`src/rtl/fifo_rr_arbiter.sv`:
```
`default_nettype none
// ============================================================================
// Module   : fifo_rr_arbiter
// Brief    : Round-robin pop controller. It drains four source FIFOs into one
//            downstream FIFO, with pause/continua hysteresis flow control.
//            Define FIFO_RR_ARB_ERR_EN to add a sticky err output.
// Revision : 1.0 - initial release
// ============================================================================
module fifo_rr_arbiter #(
    parameter int BUS_SIZE = 5
) (
    input  logic                  clk,
    input  logic                  reset,
    input  logic [3:0]            empty_in,
    input  logic [3:0]            valid_in,
    input  logic [4*BUS_SIZE-1:0] data_in,
    input  logic                  pause_dn,
    input  logic                  continua_dn,
    output logic [3:0]            pop,
    output logic                  push,
    output logic [BUS_SIZE-1:0]   data_out,
    output logic [1:0]            grant_id,
    output logic [1:0]            state
`ifdef FIFO_RR_ARB_ERR_EN
    ,
    output logic                  err
`endif
);

    localparam int c_NUM_SRC = 4;

    typedef enum logic [1:0] {
        ST_IDLE  = 2'd0,
        ST_ARB   = 2'd1,
        ST_PAUSE = 2'd2
    } state_t;

    state_t               r_state;
    state_t               w_state_nxt;
    logic [1:0]           r_last;
    logic                 r_tag_valid;
    logic [1:0]           r_tag_id;
    logic                 r_push;
    logic [BUS_SIZE-1:0]  r_data;
    logic [1:0]           r_grant;

    logic                 w_any_ready;
    logic                 w_cand_found;
    logic [1:0]           w_cand_id;
    logic                 w_pop_en;
    logic                 w_ret_ok;
    logic [BUS_SIZE-1:0]  w_src_data [c_NUM_SRC];

    generate
        for (genvar g = 0; g < c_NUM_SRC; g++) begin : g_unpack
            assign w_src_data[g] = data_in[g*BUS_SIZE +: BUS_SIZE];
        end
    endgenerate

    assign w_any_ready = ~&empty_in;

    // Cyclic search starting one past the last grant; offset 4 wraps back to
    // the last granted port itself, so it is considered last.
    always_comb begin
        w_cand_found = 1'b0;
        w_cand_id    = 2'd0;
        for (int k = 1; k <= c_NUM_SRC; k++) begin
            if (!w_cand_found && !empty_in[r_last + 2'(k)]) begin
                w_cand_found = 1'b1;
                w_cand_id    = r_last + 2'(k);
            end
        end
    end

    always_comb begin
        w_state_nxt = r_state;
        case (r_state)
            ST_IDLE: begin
                if (pause_dn)
                    w_state_nxt = ST_PAUSE;
                else if (w_any_ready)
                    w_state_nxt = ST_ARB;
            end
            ST_ARB: begin
                if (pause_dn)
                    w_state_nxt = ST_PAUSE;
                else if (!w_any_ready)
                    w_state_nxt = ST_IDLE;
            end
            ST_PAUSE: begin
                if (continua_dn && !pause_dn)
                    w_state_nxt = ST_ARB;
            end
            default: w_state_nxt = ST_IDLE;
        endcase
    end

    // pause_dn cuts the pop in the same cycle, so only words already tagged
    // can still arrive once the downstream FIFO asks to stop.
    assign w_pop_en = (r_state == ST_ARB) && !pause_dn && w_cand_found && !reset;
    assign pop      = w_pop_en ? (4'b0001 << w_cand_id) : 4'b0000;

    assign w_ret_ok = r_tag_valid && valid_in[r_tag_id];

    always_ff @(posedge clk) begin
        if (reset) begin
            r_state     <= ST_IDLE;
            r_last      <= 2'd3;
            r_tag_valid <= 1'b0;
            r_tag_id    <= 2'd0;
            r_push      <= 1'b0;
            r_data      <= '0;
            r_grant     <= 2'd0;
        end else begin
            r_state     <= w_state_nxt;
            r_tag_valid <= w_pop_en;
            if (w_pop_en) begin
                r_tag_id <= w_cand_id;
                r_last   <= w_cand_id;
            end
            r_push <= w_ret_ok;
            if (w_ret_ok) begin
                r_data  <= w_src_data[r_tag_id];
                r_grant <= r_tag_id;
            end
        end
    end

    assign push     = r_push;
    assign data_out = r_data;
    assign grant_id = r_grant;
    assign state    = r_state;

`ifdef FIFO_RR_ARB_ERR_EN
    logic [3:0] w_tag_mask;
    logic       w_err_evt;
    logic       r_err;

    // Flags a tagged pop that came back empty, or a valid with no pop behind it.
    assign w_tag_mask = r_tag_valid ? (4'b0001 << r_tag_id) : 4'b0000;
    assign w_err_evt  = (r_tag_valid && !valid_in[r_tag_id]) ||
                        (|(valid_in & ~w_tag_mask));

    always_ff @(posedge clk) begin
        if (reset)
            r_err <= 1'b0;
        else if (w_err_evt)
            r_err <= 1'b1;
    end

    assign err = r_err;
`else
    // Without the error port, a mismatched return produces no push and nothing else.
`endif

endmodule
`default_nettype wire
```
`config.mk`:
```
export PLATFORM = ihp-sg13g2
export DESIGN_NAME = fifo_rr_arbiter
export DESIGN_NICKNAME = d
export VERILOG_FILES = /design/src/rtl/fifo_rr_arbiter.sv
export SDC_FILE = /design/constraint.sdc
export NUM_CORES = 1
export LEC_CHECK = 0
export BUFFER_PORTS_ARGS = -buffer_cell sg13g2_buf_2
export CAP_MARGIN = 10
export CORE_AREA = 24 24 87 90
export DETAILED_ROUTE_END_ITERATION = 6
export DIE_AREA = 0 0 111 114
export PLACE_DENSITY = 0.69
export SKIP_CTS_REPAIR_TIMING = 1
export SLEW_MARGIN = 25
export SYNTH_ARGS = -nofsm -noshare
export SYNTH_HDL_FRONTEND = slang
export SYNTH_SLANG_ARGS = --single-unit
```
`constraint.sdc`:
```
create_clock -name clk -period 1.2 [get_ports clk]
set_input_delay 0.24 -clock clk [delete_from_list [all_inputs] [get_ports clk]]
set_output_delay 0.24 -clock clk [all_outputs]
set_load 0.005 [all_outputs]
```
`ihp-sg13g2_excerpts/config.mk`:
```
# Excerpt of ihp-sg13g2/config.mk
# The design's config.mk overrides what is set with ?=.
export DONT_USE_CELLS += \
sg13g2_lgcp_1 \
sg13g2_sighold \
sg13g2_slgcp_1 \
sg13g2_dfrbp_2
export IO_PLACER_V ?= Metal2
export IO_PLACER_H ?= Metal3
export CORE_MARGIN ?= 17.5
export PLACE_DENSITY ?= 0.65
export MIN_ROUTING_LAYER    ?= Metal2
export MAX_ROUTING_LAYER    ?= Metal5
```
`ihp-sg13g2_excerpts/tech.lef`:
```
# Excerpt of ihp-sg13g2/lef/sg13g2_tech.lef
LAYER Metal2
  TYPE ROUTING ;
  DIRECTION VERTICAL ;
  PITCH 0.48 ;
  WIDTH 0.20 ;
END Metal2
LAYER Metal3
  TYPE ROUTING ;
  DIRECTION HORIZONTAL ;
  PITCH 0.42 ;
  WIDTH 0.20 ;
END Metal3
LAYER Metal4
  TYPE ROUTING ;
  DIRECTION VERTICAL ;
  PITCH 0.48 ;
  WIDTH 0.20 ;
END Metal4
LAYER Metal5
  TYPE ROUTING ;
  DIRECTION HORIZONTAL ;
  PITCH 0.42 ;
  WIDTH 0.20 ;
END Metal5
# Excerpt of ihp-sg13g2/lef/sg13g2_stdcell.lef
SITE CoreSite
  CLASS CORE ;
  SIZE 0.48 BY 3.78 ;
END CoreSite
```
`ihp-sg13g2_excerpts/setRC.tcl`:
```
# Excerpt of ihp-sg13g2/setRC.tcl
# Resistance in kohm and capacitance in pF, per um of wire. Final timing uses extracted values instead.
set_layer_rc -layer Metal2 -resistance 2.53519E-03 -capacitance 1.69121E-04
set_layer_rc -layer Metal3 -resistance 1.54329E-03 -capacitance 1.82832E-04
set_layer_rc -layer Metal4 -resistance 6.31424E-04 -capacitance 1.66454E-04
set_layer_rc -layer Metal5 -resistance 6.84051E-04 -capacitance 8.57431E-05
set_wire_rc -signal -resistance 2.07259E-03 -capacitance 1.73072E-04
set_wire_rc -clock -resistance 2.48603E-03 -capacitance 1.44812E-04
```
`ihp-sg13g2_excerpts/cells.lib`:
```
/* An excerpt, not the whole library; the values are those that the flow read. It holds, for a
   selection of cell families, the type with the most total area after synthesis (run 1). Some cells
   of the worst setup path after layout (run 1) are included. Some of that path's arcs have their
   delay table, with only the index points near the path's slews and loads. Everything else is left
   out. */
/* ihp-sg13g2/lib/sg13g2_stdcell_typ_1p20V_25C.lib */
library (sg13g2_stdcell_typ_1p20V_25C) {
  delay_model : table_lookup;
  capacitive_load_unit (1,pf);
  leakage_power_unit : "1pW";
  time_unit : "1ns";
  voltage_unit : "1V";
  nom_temperature : 25;
  nom_voltage : 1.2;
  operating_conditions (sg13g2_stdcell_typ_1p20V_25C) {
    process : 1;
    temperature : 25;
    voltage : 1.2;
  }
  lu_table_template (TIMING_DELAY_7x7ds1) {
    variable_1 : input_net_transition;
    variable_2 : total_output_net_capacitance;
  }
  cell (sg13g2_a21oi_1) {
    area : 9.072;
    cell_leakage_power : 114.477;
    pin (Y) {
      direction : "output";
      function : "!((A1*A2)+B1)";
      timing () {
        related_pin : "A2";
        timing_sense : negative_unate;
        timing_type : combinational;
        cell_rise (TIMING_DELAY_7x7ds1) {
          index_1 ("0.174, 0.3294");
          index_2 ("0.001, 0.0234");
          values ( \
            "0.100136, 0.247476", \
            "0.12236, 0.296557" \
          );
        }
      }
    }
    pin (A1) {
      direction : "input";
      capacitance : 0.00301392;
    }
    pin (A2) {
      direction : "input";
      capacitance : 0.00304949;
    }
    pin (B1) {
      direction : "input";
      capacitance : 0.00287829;
    }
  }
  cell (sg13g2_buf_16) {
    area : 45.36;
    cell_leakage_power : 1385.39;
    pin (X) {
      direction : "output";
      function : "A";
    }
    pin (A) {
      direction : "input";
      capacitance : 0.0170499;
    }
  }
  cell (sg13g2_buf_2) {
    area : 9.072;
    pin (X) {
      direction : "output";
      function : "A";
      timing () {
        related_pin : "A";
        timing_sense : positive_unate;
        timing_type : combinational;
        cell_rise (TIMING_DELAY_7x7ds1) {
          index_1 ("0.0186, 0.0966");
          index_2 ("0.001, 0.0468, 0.078");
          values ( \
            "0.0560683, 0.126202, 0.169967", \
            "0.0935084, 0.164723, 0.20844" \
          );
        }
      }
    }
    pin (A) {
      direction : "input";
      capacitance : 0.00261926;
    }
  }
  cell (sg13g2_dfrbpq_1) {
    area : 48.9888;
    cell_leakage_power : 510.516;
    pin (Q) {
      direction : "output";
      function : "IQ";
    }
    pin (CLK) {
      direction : "input";
      capacitance : 0.00276968;
    }
    pin (D) {
      direction : "input";
      capacitance : 0.00141962;
    }
    pin (RESET_B) {
      direction : "input";
      capacitance : 0.00508666;
    }
    ff (IQ,IQN) {
      clear : "RESET_B'";
      clocked_on : "CLK";
      next_state : "D";
    }
  }
  cell (sg13g2_dfrbpq_2) {
    area : 50.8032;
    pin (Q) {
      direction : "output";
      function : "IQ";
      timing () {
        related_pin : "CLK";
        timing_sense : non_unate;
        timing_type : rising_edge;
        cell_rise (TIMING_DELAY_7x7ds1) {
          index_1 ("0.0186, 0.0966, 0.174");
          index_2 ("0.001, 0.0468, 0.078");
          values ( \
            "0.167479, 0.239245, 0.282804", \
            "0.205028, 0.276785, 0.320311", \
            "0.230715, 0.302456, 0.345941" \
          );
        }
      }
    }
    pin (CLK) {
      direction : "input";
      capacitance : 0.00277906;
    }
    pin (D) {
      direction : "input";
      capacitance : 0.00142328;
    }
    pin (RESET_B) {
      direction : "input";
      capacitance : 0.00513072;
    }
    ff (IQ,IQN) {
      clear : "RESET_B'";
      clocked_on : "CLK";
      next_state : "D";
    }
  }
  cell (sg13g2_mux4_1) {
    area : 38.1024;
    cell_leakage_power : 464.975;
    pin (X) {
      direction : "output";
      function : "(A0*(!S0*!S1))+(A1*(S0*!S1))+(A2*(!S0*S1))+(A3*(S0*S1))";
    }
    pin (A0) {
      direction : "input";
      capacitance : 0.0027824;
    }
    pin (A1) {
      direction : "input";
      capacitance : 0.00275974;
    }
    pin (A2) {
      direction : "input";
      capacitance : 0.00278105;
    }
    pin (A3) {
      direction : "input";
      capacitance : 0.00284281;
    }
    pin (S0) {
      direction : "input";
      capacitance : 0.00824878;
    }
    pin (S1) {
      direction : "input";
      capacitance : 0.00501805;
    }
  }
  cell (sg13g2_nand2b_1) {
    area : 9.072;
    cell_leakage_power : 128.618;
    pin (Y) {
      direction : "output";
      function : "!(!A_N*B)";
    }
    pin (A_N) {
      direction : "input";
      capacitance : 0.00224218;
    }
    pin (B) {
      direction : "input";
      capacitance : 0.00302537;
    }
  }
  cell (sg13g2_nand3_1) {
    area : 9.072;
    pin (Y) {
      direction : "output";
      function : "!(A*B*C)";
      timing () {
        related_pin : "C";
        timing_sense : negative_unate;
        timing_type : combinational;
        cell_fall (TIMING_DELAY_7x7ds1) {
          index_1 ("0.0186, 0.0966");
          index_2 ("0.001, 0.0234");
          values ( \
            "0.0571511, 0.192513", \
            "0.0828929, 0.223763" \
          );
        }
      }
    }
    pin (A) {
      direction : "input";
      capacitance : 0.00287977;
    }
    pin (B) {
      direction : "input";
      capacitance : 0.00300949;
    }
    pin (C) {
      direction : "input";
      capacitance : 0.00297917;
    }
  }
  cell (sg13g2_nor2b_1) {
    area : 9.072;
    pin (Y) {
      direction : "output";
      function : "!(A+!B_N)";
      timing () {
        related_pin : "B_N";
        timing_sense : positive_unate;
        timing_type : combinational;
        cell_rise (TIMING_DELAY_7x7ds1) {
          index_1 ("0.0966, 0.174");
          index_2 ("0.001, 0.0234");
          values ( \
            "0.105429, 0.236985", \
            "0.126989, 0.258726" \
          );
        }
      }
    }
    pin (A) {
      direction : "input";
      capacitance : 0.00292348;
    }
    pin (B_N) {
      direction : "input";
      capacitance : 0.00226593;
    }
  }
  cell (sg13g2_or2_1) {
    area : 9.072;
    pin (X) {
      direction : "output";
      function : "(A+B)";
      timing () {
        related_pin : "B";
        timing_sense : positive_unate;
        timing_type : combinational;
        cell_rise (TIMING_DELAY_7x7ds1) {
          index_1 ("0.0186, 0.0966, 0.174");
          index_2 ("0.001, 0.0234");
          values ( \
            "0.0521907, 0.117816", \
            "0.0863646, 0.152687", \
            "0.107793, 0.174958" \
          );
        }
      }
    }
    pin (A) {
      direction : "input";
      capacitance : 0.00246875;
    }
    pin (B) {
      direction : "input";
      capacitance : 0.00229712;
    }
  }
}
```
# The excerpt's cells in the synthesized netlist (run 1)
[synth_cells_by_type] cell="dfrbpq_1" count=15 area_um2=734.8
[synth_cells_by_type] cell="mux4_1" count=5 area_um2=190.5
[synth_cells_by_type] cell="a21oi_1" count=12 area_um2=108.9
[synth_cells_by_type] cell="nand2b_1" count=9 area_um2=81.6
[synth_cells_by_type] cell="buf_16" count=1 area_um2=45.4
[synth_cells_by_type] cell="nand3_1" count=3 area_um2=27.2
[synth_cells_by_type] cell="nor2b_1" count=2 area_um2=18.1
[synth_cells_by_type] cell="or2_1" count=1 area_um2=9.1
[synth_cells_by_type] cell="types not in the excerpt (17)" count=46 area_um2=446.2
[synth_cells_by_type] cell="all cells" count=94 area_um2=1661.8

# Worst setup path after layout (run 1), arc by arc
# Loads are pin plus wire capacitance. Wire resistance can move a delay away from a plain table lookup.
[layout_path_start] kind="register to output" launch_clk_at_ns=0.1845
[layout_arcs] cell="dfrbpq_2" pins="CLK -> Q" edge_in_out="rise -> rise" input_wire_delay_ns=0.0000 input_slew_ns=0.0494 load_cap_pF=0.0145 cell_delay_ns=0.2035
[layout_arcs] cell="or2_1" pins="B -> X" edge_in_out="rise -> rise" input_wire_delay_ns=0.0001 input_slew_ns=0.0427 load_cap_pF=0.0121 cell_delay_ns=0.0952
[layout_arcs] cell="nand3_1" pins="C -> Y" edge_in_out="rise -> fall" input_wire_delay_ns=0.0002 input_slew_ns=0.0581 load_cap_pF=0.0186 cell_delay_ns=0.1785
[layout_arcs] cell="a21oi_1" pins="A2 -> Y" edge_in_out="fall -> rise" input_wire_delay_ns=0.0004 input_slew_ns=0.1772 load_cap_pF=0.0088 cell_delay_ns=0.1518
[layout_arcs] cell="nor2b_1" pins="B_N -> Y" edge_in_out="rise -> rise" input_wire_delay_ns=0.0001 input_slew_ns=0.1203 load_cap_pF=0.0037 cell_delay_ns=0.1280
[layout_arcs] cell="buf_2" pins="A -> X" edge_in_out="rise -> rise" input_wire_delay_ns=0.0000 input_slew_ns=0.0548 load_cap_pF=0.0100 cell_delay_ns=0.0872
[layout_capture] t_arrival_ns=1.0298 t_required_ns=0.9600 setup_slack_ns=-0.0698

==> reports/qor.txt, run 1 <==
total CTS buffers = 5
Hold Path Class = in2reg
arrival time at the worst endpoint = 1.03 ns
num tapcells = 0
Fin Hold WS = 0.1942 ns
Synth warnings = 1
drt total wl = 4.278 mm
vias per cell = 5.457
RSZ-0062 raised after global routing = true
worst ir drop on vdd = 3.315 mV
synthesized flop and latch total = 15
# DRC = 0
hold wc startpoint = pause_dn
Seq/Total Area, Yosys = 44.22%
most frequent cells after synthesis = 15 x dfrbpq_1, 12 x a21oi_1, 11 x nand2_1
top cell type's share of synthesized area = 44.22%
I/O Pins = 46
FP Rows = 16
worst slew pin tran = 0.2020 ns
Initial DRC Count = 117
syn avg cell area = 17.68 µm²
max_cap viols = 0
share of cells above drive strength 1 = 34.68%
Crit Path Class = reg2out
die width = 111 µm
Most used DFF post-synth = dfrbpq_1
Critical R2R Capture = grant_id[1]$_SDFFE_PP0P_
register area = 738.5 µm²
gpl congestion = 0.5811
Cells after Synth = 94
placed cell area = 0.002148 mm²
area grow syn2layout = 37.45%
starting density of the core = 43.70%
Critical Path Source Type = flop
Filler Cell Count = 206
worst reg2reg setup slack = 0.21 ns
WL/cell = 24.73 µm
Post-Route Skew = 0.001962 ns
Congestion Overflow GR = 0
Synth Cell Area = 0.001662 mm²
Core Box Area = 0.003803 mm²
cells on worst reg2reg path = 5
Max Root-Sink Buffers = 2
nets@finish = 206
initial antenna violation count = 0
leakage power total = 0.1076 µW
P per Cell Area = 444.5 mW/mm²
Final period util = 105.8%
slew margin rel. = 91.95%
Final min period = 1.270 ns
first-pass GRT wire length = 6.112 mm
RR Startpoint = r_tag_id[1]$_SDFFE_PP0P_
ant diodes = 0
CTS Sinks = 15
worst setup margin = -0.06981 ns
GRT Util Overall = 4.585%
Final Hold Violating Endpoints = 0
largest net degree at the start of global routing = 9
vias in the first global route = 912
die footprint = 0.01265 mm²
cell taking the most area after synthesis = dfrbpq_1
clock latency on the worst-skew pair = 0.18 ns
Final Setup Violations = 4
Worst setup EP type = output port
Critical Path RT = 0.96 ns
Reg clk slew, reported paths = 0.05 ns
total vias in the final route = 944
Max Freq = 0.7875 GHz
count of input and output buffers = 45
Setup WS pre-CTS = 0.009558 ns
Initial DRT Pass Iterations = 4
Hold EP = state[0]$_SDFFE_PP0P_
failing checks = setup timing
CTS tree = done
Slew Viols, Final = 0
multi-input combinational cell area = 816.5 µm²
outcome = complete, but fails checks
synth top area cells = dfrbpq_1 44%, mux4_1 11%, a21oi_1 6.6%
top-count cell post-synth = dfrbpq_1
# H-tree levels = 2
WHS Path Cells = 2
Synth cell types = 25
Antenna Nets Post-Route = 0
die height = 114 µm
post-DP HPWL = 3.417 mm
CTS root buffer = buf_2
Design Area, Final = 0.002284 mm²
Critical Path Fanout Max = 4
max-fanout violation count = 0
[report_power, final]
part | switching (µW) | internal, µW
Clock | 117 | 84.8
Sequential | 6.73 | 679
Combinational | 58.2 | 69.2
[cell usage in the layout (no fill, tap or decap), drive strengths merged]
cell	count
a22oi	4
and2	3
a21oi	12
nand3	3
nor2b	2
nor3	3
and3	1
nor2	5
and4	1
or2	1
nand2	12
tiehi	15
mux2	2
buf	68
o21ai	2
a221oi	2
nand4	2
nand2b	9
dfrbpq	15
mux4	5
inv	6
[how the worst max path moves through the flow]
stage,start,endpoint,slack (ns)
2_1_floorplan,empty_in[3],pop[2],0.17
3_3_place_gp,empty_in[3],pop[0],0.06
3_5_place_dp,empty_in[3],pop[3],0.01
4_1_cts,state[1]$_SDFFE_PP0P_,pop[1],-0.09
5_1_grt,r_last[0]$_SDFFE_PP1P_,pop[1],-0.16
6_report,r_last[0]$_SDFFE_PP1P_,pop[1],-0.07
[kinds of logic (layout without fill, tap and decap cells)]
group / Yosys count / count (layout) / synth area share (%)
other cells: 1 / 15 / 0.4367
compound gates: 20 / 20 / 12.00
flops: 15 / 15 / 44.22
simple gates: 42 / 42 / 22.05
buf+inv: 9 / 74 / 7.533
mux: 7 / 7 / 13.76
[stage by stage]
step / total power (µW) / instances / util (%) / setup TNS (ns)
after floorplan: 751.7 / 108 / - / 0
after detailed placement: 805.4 / 159 / 56.49 / 0
after CTS: 1005 / 165 / 57.82 / -0.3208
final: 1015 / 173 / 60.07 / -0.1865
after global routing: 1054 / 173 / 60.07 / -0.5214
after global placement: 801.0 / 159 / 56.49 / 0
[layer usage]
layer	wire length [µm]	vias to the layer above	global-route usage (%)
Metal2	2325	443	11.61
Metal4	63	0	0.1543
Metal3	1889	8	7.190
Metal1	-	493	-
Metal5	0	-	0
[state kept, by name, summed over array words and instances (netlist names)]
name,count
r_tag_valid,1
r_last,2
state,2
push,1
r_tag_id,2
data_out,5
grant_id,2
[area by class of cell]
class | instances | share of cell area, %
Multi-Input combinational cell | 69 | 35.74
Sequential cell | 15 | 32.33
Timing Repair Buffer | 63 | 23.75
Tie cell | 15 | 4.766
Clock buffer | 5 | 1.986
Inverter | 5 | 1.191
Clock inverter | 1 | 0.2383
[critical path, cell delays in order (launching register included)]
cell	delay [ns]
dfrbpq_2	0.20
or2_1	0.10
nand3_1	0.18
a21oi_1	0.15
nor2b_1	0.13
buf_2	0.09
No activity file was read; power rests on OpenSTA's default activity.
==> run 2, diff against run 1 <==
--- a/config.mk
+++ b/config.mk
@@ -7,9 +7,9 @@
 export LEC_CHECK = 0
 export BUFFER_PORTS_ARGS = -buffer_cell sg13g2_buf_2
 export CAP_MARGIN = 10
-export CORE_AREA = 24 24 87 90
+export CORE_AREA = 22 22 85 88
 export DETAILED_ROUTE_END_ITERATION = 6
-export DIE_AREA = 0 0 111 114
+export DIE_AREA = 0 0 107 110
 export PLACE_DENSITY = 0.69
 export SKIP_CTS_REPAIR_TIMING = 1
 export SLEW_MARGIN = 25
==> constraint.sdc (replaced) <==
create_clock -name clk -period 1.4 [get_ports clk]
set_input_delay 0.28 -clock clk [delete_from_list [all_inputs] [get_ports clk]]
set_output_delay 0.28 -clock clk [all_outputs]
set_load 0.005 [all_outputs]
==> reports/qor.txt, run 2 (synthesized netlist as in run 1, its figures left out) <==
outcome = completed
worst ir drop on vdd = 4.288 mV (+29%)
Critical Path Fanout Max = 5 (+1)
Hold Path Class = in2reg
Post-Route Skew = 0.003529 ns (+0.001567 ns)
Crit Path Class = in2out
P per Cell Area = 388.4 mW/mm² (-13%)
Final min period = 1.320 ns
CTS Sinks = 15 (unchanged)
FP Rows = 17 (+1)
Congestion Overflow GR = 0 (unchanged)
total vias in the final route = 882 (-6.6%)
flip-flop count of the largest register after layout = 5 (unchanged)
CTS root buffer = buf_2
non-filler instance count after layout = 163 (-5.8%)
NetSw = 143.7 µW (-21%)
Reg clk slew, reported paths = 0.05 ns (about the same)
clock latency on the worst-skew pair = 0.18 ns (about the same)
RR Startpoint = r_tag_id[0]$_SDFFE_PP0P_
share of cells above drive strength 1 = 33.74% (-0.94 points)
worst slew pin tran = 0.2793 ns (+0.07738 ns)
Critical Path Source Type = primary input
starting density of the core = 41.13% (-2.6 points)
WHS Path Cells = 2 (unchanged)
drt total wl = 3.791 mm (-11%)
first-pass GRT wire length = 5.680 mm (-7.1%)
Metal3 wire length = 1.714 mm (-9.3%)
placed cell area = 0.002117 mm² (-1.4%)
Metal4 Routed Length = 100 µm (+59%)
WL/cell = 23.26 µm (-5.9%)
Initial DRT Pass Iterations = 4 (unchanged)
total CTS buffers = 5 (unchanged)
num tapcells = 0 (unchanged)
I/O Pins = 46 (unchanged)
Final Setup Violations = 0 (-4)
gpl congestion = 0.5252 (-9.6%)
register area = 736.6 µm² (-0.25%)
count of input and output buffers = 45 (unchanged)
Fin Hold WS = 0.2377 ns (+0.04342 ns)
ant diodes = 0 (unchanged)
CTS tree = done
setup TNS = 0 ns (+0.1865 ns)
clock network power share = 19.5% (-0.4 points)
Initial DRC Count = 82 (-30%)
worst reg2reg setup slack = 0.43 ns (+0.22 ns)
multi-input combinational cell area = 803.8 µm² (-1.6%)
Critical R2R Capture = data_out[4]$_SDFFE_PP0P_
cell count after placement = 155 (-2.5%)
leakage power total = 0.1239 µW (+15%)
crit-path cells = buf_2 > nand2b_1 > o21ai_1 > a221oi_1 > buf_1 > and2_1 > buf_2
# H-tree levels = 2 (unchanged)
hold wc startpoint = pause_dn
Filler Cell Count = 242 (+17%)
arrival time at the worst endpoint = 1.04 ns (about the same)
wire length on Metal2 = 1.975 mm (-15%)
max_cap viols = 0 (unchanged)
most frequent cells in the layout = 50 x buf_2, 15 x tiehi, 14 x dfrbpq_1
logic gate share of total power = 11.5% (-1.0 points)
Worst Path Buf+Inv = 3 (+2)
vias in the first global route = 876 (-3.9%)
Final period util = 94.30%
max-fanout violation count = 0 (unchanged)
critical path's most frequent cell = buf_2
nets@finish = 196 (-4.9%)
Power Total = 852.1 µW (-16%)
slew margin rel. = 88.86% (-3.1 points)
area grow syn2layout = 31.99%
GRT Util Overall = 4.628% (+0.043 points)
Worst setup EP type = output port
vias per cell = 5.411 (-0.84%)
# DRC = 0 (unchanged)
largest net degree at the start of global routing = 9 (unchanged)
internal power = 708.3 µW (-15%)
die footprint = 0.01177 mm² (-7.0%)
Max Freq = 0.7575 GHz
cells on worst reg2reg path = 4 (-1)
Antenna Nets Post-Route = 0 (unchanged)
switch share = 16.86% (-1.1 points)
largest stage delay on the critical path = 0.24 ns (+0.04 ns)
die height = 110 µm (-3.5%)
Max Root-Sink Buffers = 2 (unchanged)
die width = 107 µm (-3.6%)
Slew Viols, Final = 0 (unchanged)
commonest non-fill, non-tap cell in the layout = buf_2
slowest cell on the critical path = a221oi_1
Final Hold Violating Endpoints = 0 (unchanged)
Design Area, Final = 0.002194 mm² (-4.0%)
Core Box Area = 0.004041 mm² (+6.3%)
post-DP HPWL = 3.202 mm (-6.3%)
Sequential Power Share = 69.0% (+1.5 points)
initial antenna violation count = 0 (unchanged)
Critical Path RT = 1.12 ns (+0.16 ns)
Hold EP = state[0]$_SDFFE_PP0P_
RSZ-0062 raised after global routing = true
delay-heaviest family, CP = buffers and inverters
-- run 2: cell count changes in the layout (fill, tap and decap cells not counted), sizes merged --
cell	change
buf	-10
-- run 2: layer usage --
metal | up-vias | track usage [%] | part of all wire, %
Metal2 | 387 | 12.17 | 52
Metal3 | 23 | 6.911 | 45
Metal1 | 472 | - | -
Metal4 | 0 | 0 | 2.6
Metal5 | - | 0 | 0
-- run 2: power groups by stage --
stage | Clock, µW | Sequential, µW | Combinational (µW)
finish | 166 | 588 | 98.4
global route | 185 | 588 | 108
CTS | 169 | 587 | 94.0
detailed placement | 0 | 595 | 93.3
global placement | 0 | 594 | 90.2
floorplan | 0 | 593 | 51.1
-- run 2: through the flow --
step	setup WS, ns	util, %
finish	0.07986	54.29
global route	-0.03623	54.29
CTS	0.01156	53.66
detailed placement	0.06035	52.40
global placement	0.1067	52.40
floorplan	0.2933	-
-- run 2: worst max path at each step --
stage | cells past startpoint | end | from
2_1_floorplan | 4 | pop[2] | empty_in[3]
3_3_place_gp | 6 | pop[2] | empty_in[3]
3_5_place_dp | 6 | pop[2] | empty_in[3]
4_1_cts | 5 | pop[2] | r_last[0]$_SDFFE_PP1P_
5_1_grt | 6 | pop[0] | r_last[0]$_SDFFE_PP1P_
6_report | 7 | pop[0] | empty_in[3]
-- run 2: cell type report --
class,instances,share of cell area [%]
clock inverter,1,0.2481
tie,15,4.963
timing repair buffer,53,21.26
sequential,15,33.58
inverter,5,1.241
clock buffer,5,2.068
multi-input combinational,69,36.64
==> run 3, diff against run 2 <==
--- a/config.mk
+++ b/config.mk
@@ -5,12 +5,13 @@
 export SDC_FILE = /design/constraint.sdc
 export NUM_CORES = 1
 export LEC_CHECK = 0
+export ABC_AREA = 1
 export BUFFER_PORTS_ARGS = -buffer_cell sg13g2_buf_2
 export CAP_MARGIN = 10
-export CORE_AREA = 22 22 85 88
+export CORE_MARGIN = 22
+export CORE_UTILIZATION = 50
 export DETAILED_ROUTE_END_ITERATION = 6
-export DIE_AREA = 0 0 107 110
-export PLACE_DENSITY = 0.69
+export PLACE_DENSITY = 0.77
 export SKIP_CTS_REPAIR_TIMING = 1
 export SLEW_MARGIN = 25
 export SYNTH_ARGS = -nofsm -noshare
==> reports/qor.txt, run 3 <==
Worst Path Buf+Inv = 3 (unchanged)
Critical Path Source Type = flop
Reg clk slew, reported paths = 0.05 ns (about the same)
total vias in the final route = 1188 (+35%)
Critical Path Fanout Max = 8 (+3)
ant diodes = 0 (unchanged)
Synth cell types = 24 (-4.0%)
Max Freq = 0.5977 GHz (-21%)
synthesized flop and latch total = 15 (unchanged)
largest stage delay on the critical path = 0.27 ns (+0.03 ns)
Antenna Nets Post-Route = 0 (unchanged)
Metal4 Routed Length = 128 µm (+28%)
area grow syn2layout = 32.59%
count of input and output buffers = 45 (unchanged)
vias per cell = 5.121 (-5.4%)
Max Used Layer = Metal4
Worst setup EP type = output port
Initial DRC Count = 99 (+21%)
# H-tree levels = 2 (unchanged)
clock latency on the worst-skew pair = 0.19 ns (about the same)
Final period util = 119.5% (+25 points)
Hold EP = push$_SDFF_PP0_
post-DP HPWL = 4.070 mm (+27%)
CTS tree = done
syn avg cell area = 13.10 µm² (-26%)
max-fanout violation count = 0 (unchanged)
Metal3 wire length = 2.041 mm (+19%)
share of cells above drive strength 1 = 31.03% (-2.7 points)
Final Hold Violating Endpoints = 0 (unchanged)
delay-heaviest family, CP = simple AND/OR/NAND/NOR gates
num tapcells = 0 (unchanged)
Core Box Area = 0.003774 mm² (-6.6%)
total CTS buffers = 5 (unchanged)
worst setup margin = -0.2730 ns (-0.3529 ns)
top-count cell post-synth = nand2_1
CP Depth = 12 (+5)
slew margin rel. = 92.76% (+3.9 points)
Critical Path RT = 1.12 ns (about the same)
RR Startpoint = r_last[0]$_SDFFE_PP1P_
drt total wl = 4.696 mm (+24%)
most frequent cells in the layout = 50 x buf_2, 26 x nand2_1, 21 x buf_1
RSZ-0062 raised after global routing = true
Critical R2R Capture = r_tag_id[1]$_SDFFE_PP0P_
cell taking the most area after synthesis = dfrbpq_1
synth top area cells = dfrbpq_1 37%, nand2_1 9.6%, a21oi_1 9.2%
first-pass GRT wire length = 7.509 mm (+32%)
outcome = complete, but fails checks
Fin Hold WS = 0.2522 ns (+0.01451 ns)
Most used DFF post-synth = dfrbpq_1
max_cap viols = 0 (unchanged)
die width = 106.7 µm (-0.29%)
non-filler instance count after layout = 232 (+42%)
Final min period = 1.673 ns (+0.3529 ns)
worst reg2reg setup slack = 0.11 ns (-0.32 ns)
WL/cell = 20.24 µm (-13%)
cells on worst reg2reg path = 12 (+8)
setup TNS = -0.9988 ns (-0.9988 ns)
most frequent cells after synthesis = 26 x nand2_1, 20 x a21oi_1, 18 x inv_1, 18 x o21ai_1, 15 x dfrbpq_1
Initial DRT Pass Iterations = 4 (unchanged)
Final Setup Violations = 4 (+4)
Max Root-Sink Buffers = 2 (unchanged)
gpl congestion = 0.5442 (+3.6%)
Crit Path Class = reg2out
Synth Cell Area = 0.001965 mm² (+18%)
starting density of the core = 52.07% (+11 points)
register area = 736.6 µm² (unchanged)
FP Rows = 16 (-1)
initial antenna violation count = 0 (unchanged)
# DRC = 0 (unchanged)
failing checks = setup timing
cell count after placement = 225 (+45%)
die height = 106.7 µm (-3.0%)
Synth warnings = 1 (unchanged)
top cell type's share of synthesized area = 37.40% (-6.8 points)
flip-flop count of the largest register after layout = 5 (unchanged)
Congestion Overflow GR = 0 (unchanged)
slowest cell on the critical path = dfrbpq_2
wire length on Metal2 = 2.525 mm (+28%)
largest net degree at the start of global routing = 9 (unchanged)
Slew Viols, Final = 0 (unchanged)
leakage power total = 0.08424 µW (-32%)
Hold Path Class = in2reg
CTS Sinks = 15 (unchanged)
GRT Util Overall = 6.216% (+1.6 points)
Cells after Synth = 150 (+60%)
WHS Path Cells = 2 (unchanged)
P per Cell Area = 412.5 mW/mm² (+6.2%)
I/O Pins = 46 (unchanged)
die footprint = 0.01138 mm² (-3.3%)
commonest non-fill, non-tap cell in the layout = buf_2
nets@finish = 265 (+35%)
Seq/Total Area, Yosys = 37.40% (-6.8 points)
Post-Route Skew = 0.006589 ns (+0.003059 ns)
crit-path cells = xor2_1 > nand2_1 > nand2_1 > inv_2 > nand2_2 > nor2_2 > nor2_2 > nand2_2 > inv_2 > nand2_2 > nor2_2 > buf_2
Filler Cell Count = 212 (-12%)
multi-input combinational cell area = 0.001009 mm² (+26%)
arrival time at the worst endpoint = 1.39 ns (+0.35 ns)
worst ir drop on vdd = 4.371 mV (+1.9%)
vias in the first global route = 1185 (+35%)
worst slew pin tran = 0.1816 ns (-0.09774 ns)
CTS root buffer = buf_2
hold wc startpoint = reset
run 3: cell count changes in the layout (fill, tap and decap cells not counted), sizes merged, moves of 3 or more:
cell and change:
o21ai +16, mux4 -5, nand2b -9, inv +17, a22oi -3, nor2 +8
mux2 +3, a21oi +9, nand2 +24, and2 -3, buf +13, nand3 +5
run 3: how the worst max path moves through the flow:
stage / from / end / slack, ns
after detailed placement: r_last[0]$_SDFFE_PP1P_ / pop[2] / -0.14
after global placement: r_last[0]$_SDFFE_PP1P_ / pop[3] / -0.06
after global routing: r_last[0]$_SDFFE_PP1P_ / pop[2] / -0.37
after CTS: r_last[0]$_SDFFE_PP1P_ / pop[2] / -0.36
final: r_last[0]$_SDFFE_PP1P_ / pop[2] / -0.27
after floorplan: r_last[0]$_SDFFE_PP1P_ / pop[2] / 0.15
run 3: cell families after synthesis:
kind of cell | after synthesis | share of synthesized area, %
simple gates | 61 | 26.41
compound gates | 40 | 18.84
buf+inv | 26 | 10.90
flops | 15 | 37.40
mux | 5 | 4.617
xor+xnor | 2 | 1.477
other cells | 1 | 0.3694
run 3: per-layer routing:
layer   GRT usage, %  vias to the layer above
Metal1             -                      644
Metal3         8.948                       25
Metal2         16.84                      519
Metal5             0                        -
Metal4        0.1773                        0
run 3: report_power, final:
| group | switching (µW) | internal [µW] | total [µW] |
|---|---|---|---|
| registers | 19.7 | 606 | 626 |
| logic | 151 | 127 | 278 |
| clock network | 98.0 | 72.7 | 171 |
| total | 269 | 806 | 1070 |
run 3: worst register-to-register path, stage delays in order (launching register included):
cell and delay [ns]:
dfrbpq_2 0.27, xor2_1 0.18, nand2_1 0.10, nand2_1 0.07
inv_2 0.04, nand2_2 0.05, nor2_2 0.03, nor2_2 0.07
nand2_2 0.08, inv_2 0.06, nand2_2 0.09, buf_1 0.10
nand2_1 0.03
run 3: layout make-up:
class | instances | share of cell area, %
multi-input cells | 108 | 38.72
flip-flops and latches | 15 | 28.27
repair buffers | 66 | 21.52
inverters | 22 | 5.362
tie cells | 15 | 4.178
clock buffers | 5 | 1.741
clock inverters | 1 | 0.2089
run 3: stage by stage:
step	util [%]	total power (µW)	setup WS (ns)	area, µm²
3_5_place_dp	67.40	905.8	-0.1380	2544
3_3_place_gp	67.40	890.4	-0.06247	2544
2_1_floorplan	-	804.0	0.1521	2067
6_report	69.04	1075	-0.2730	2605
4_1_cts	68.75	1074	-0.3596	2595
5_1_grt	69.04	1132	-0.3738	2605
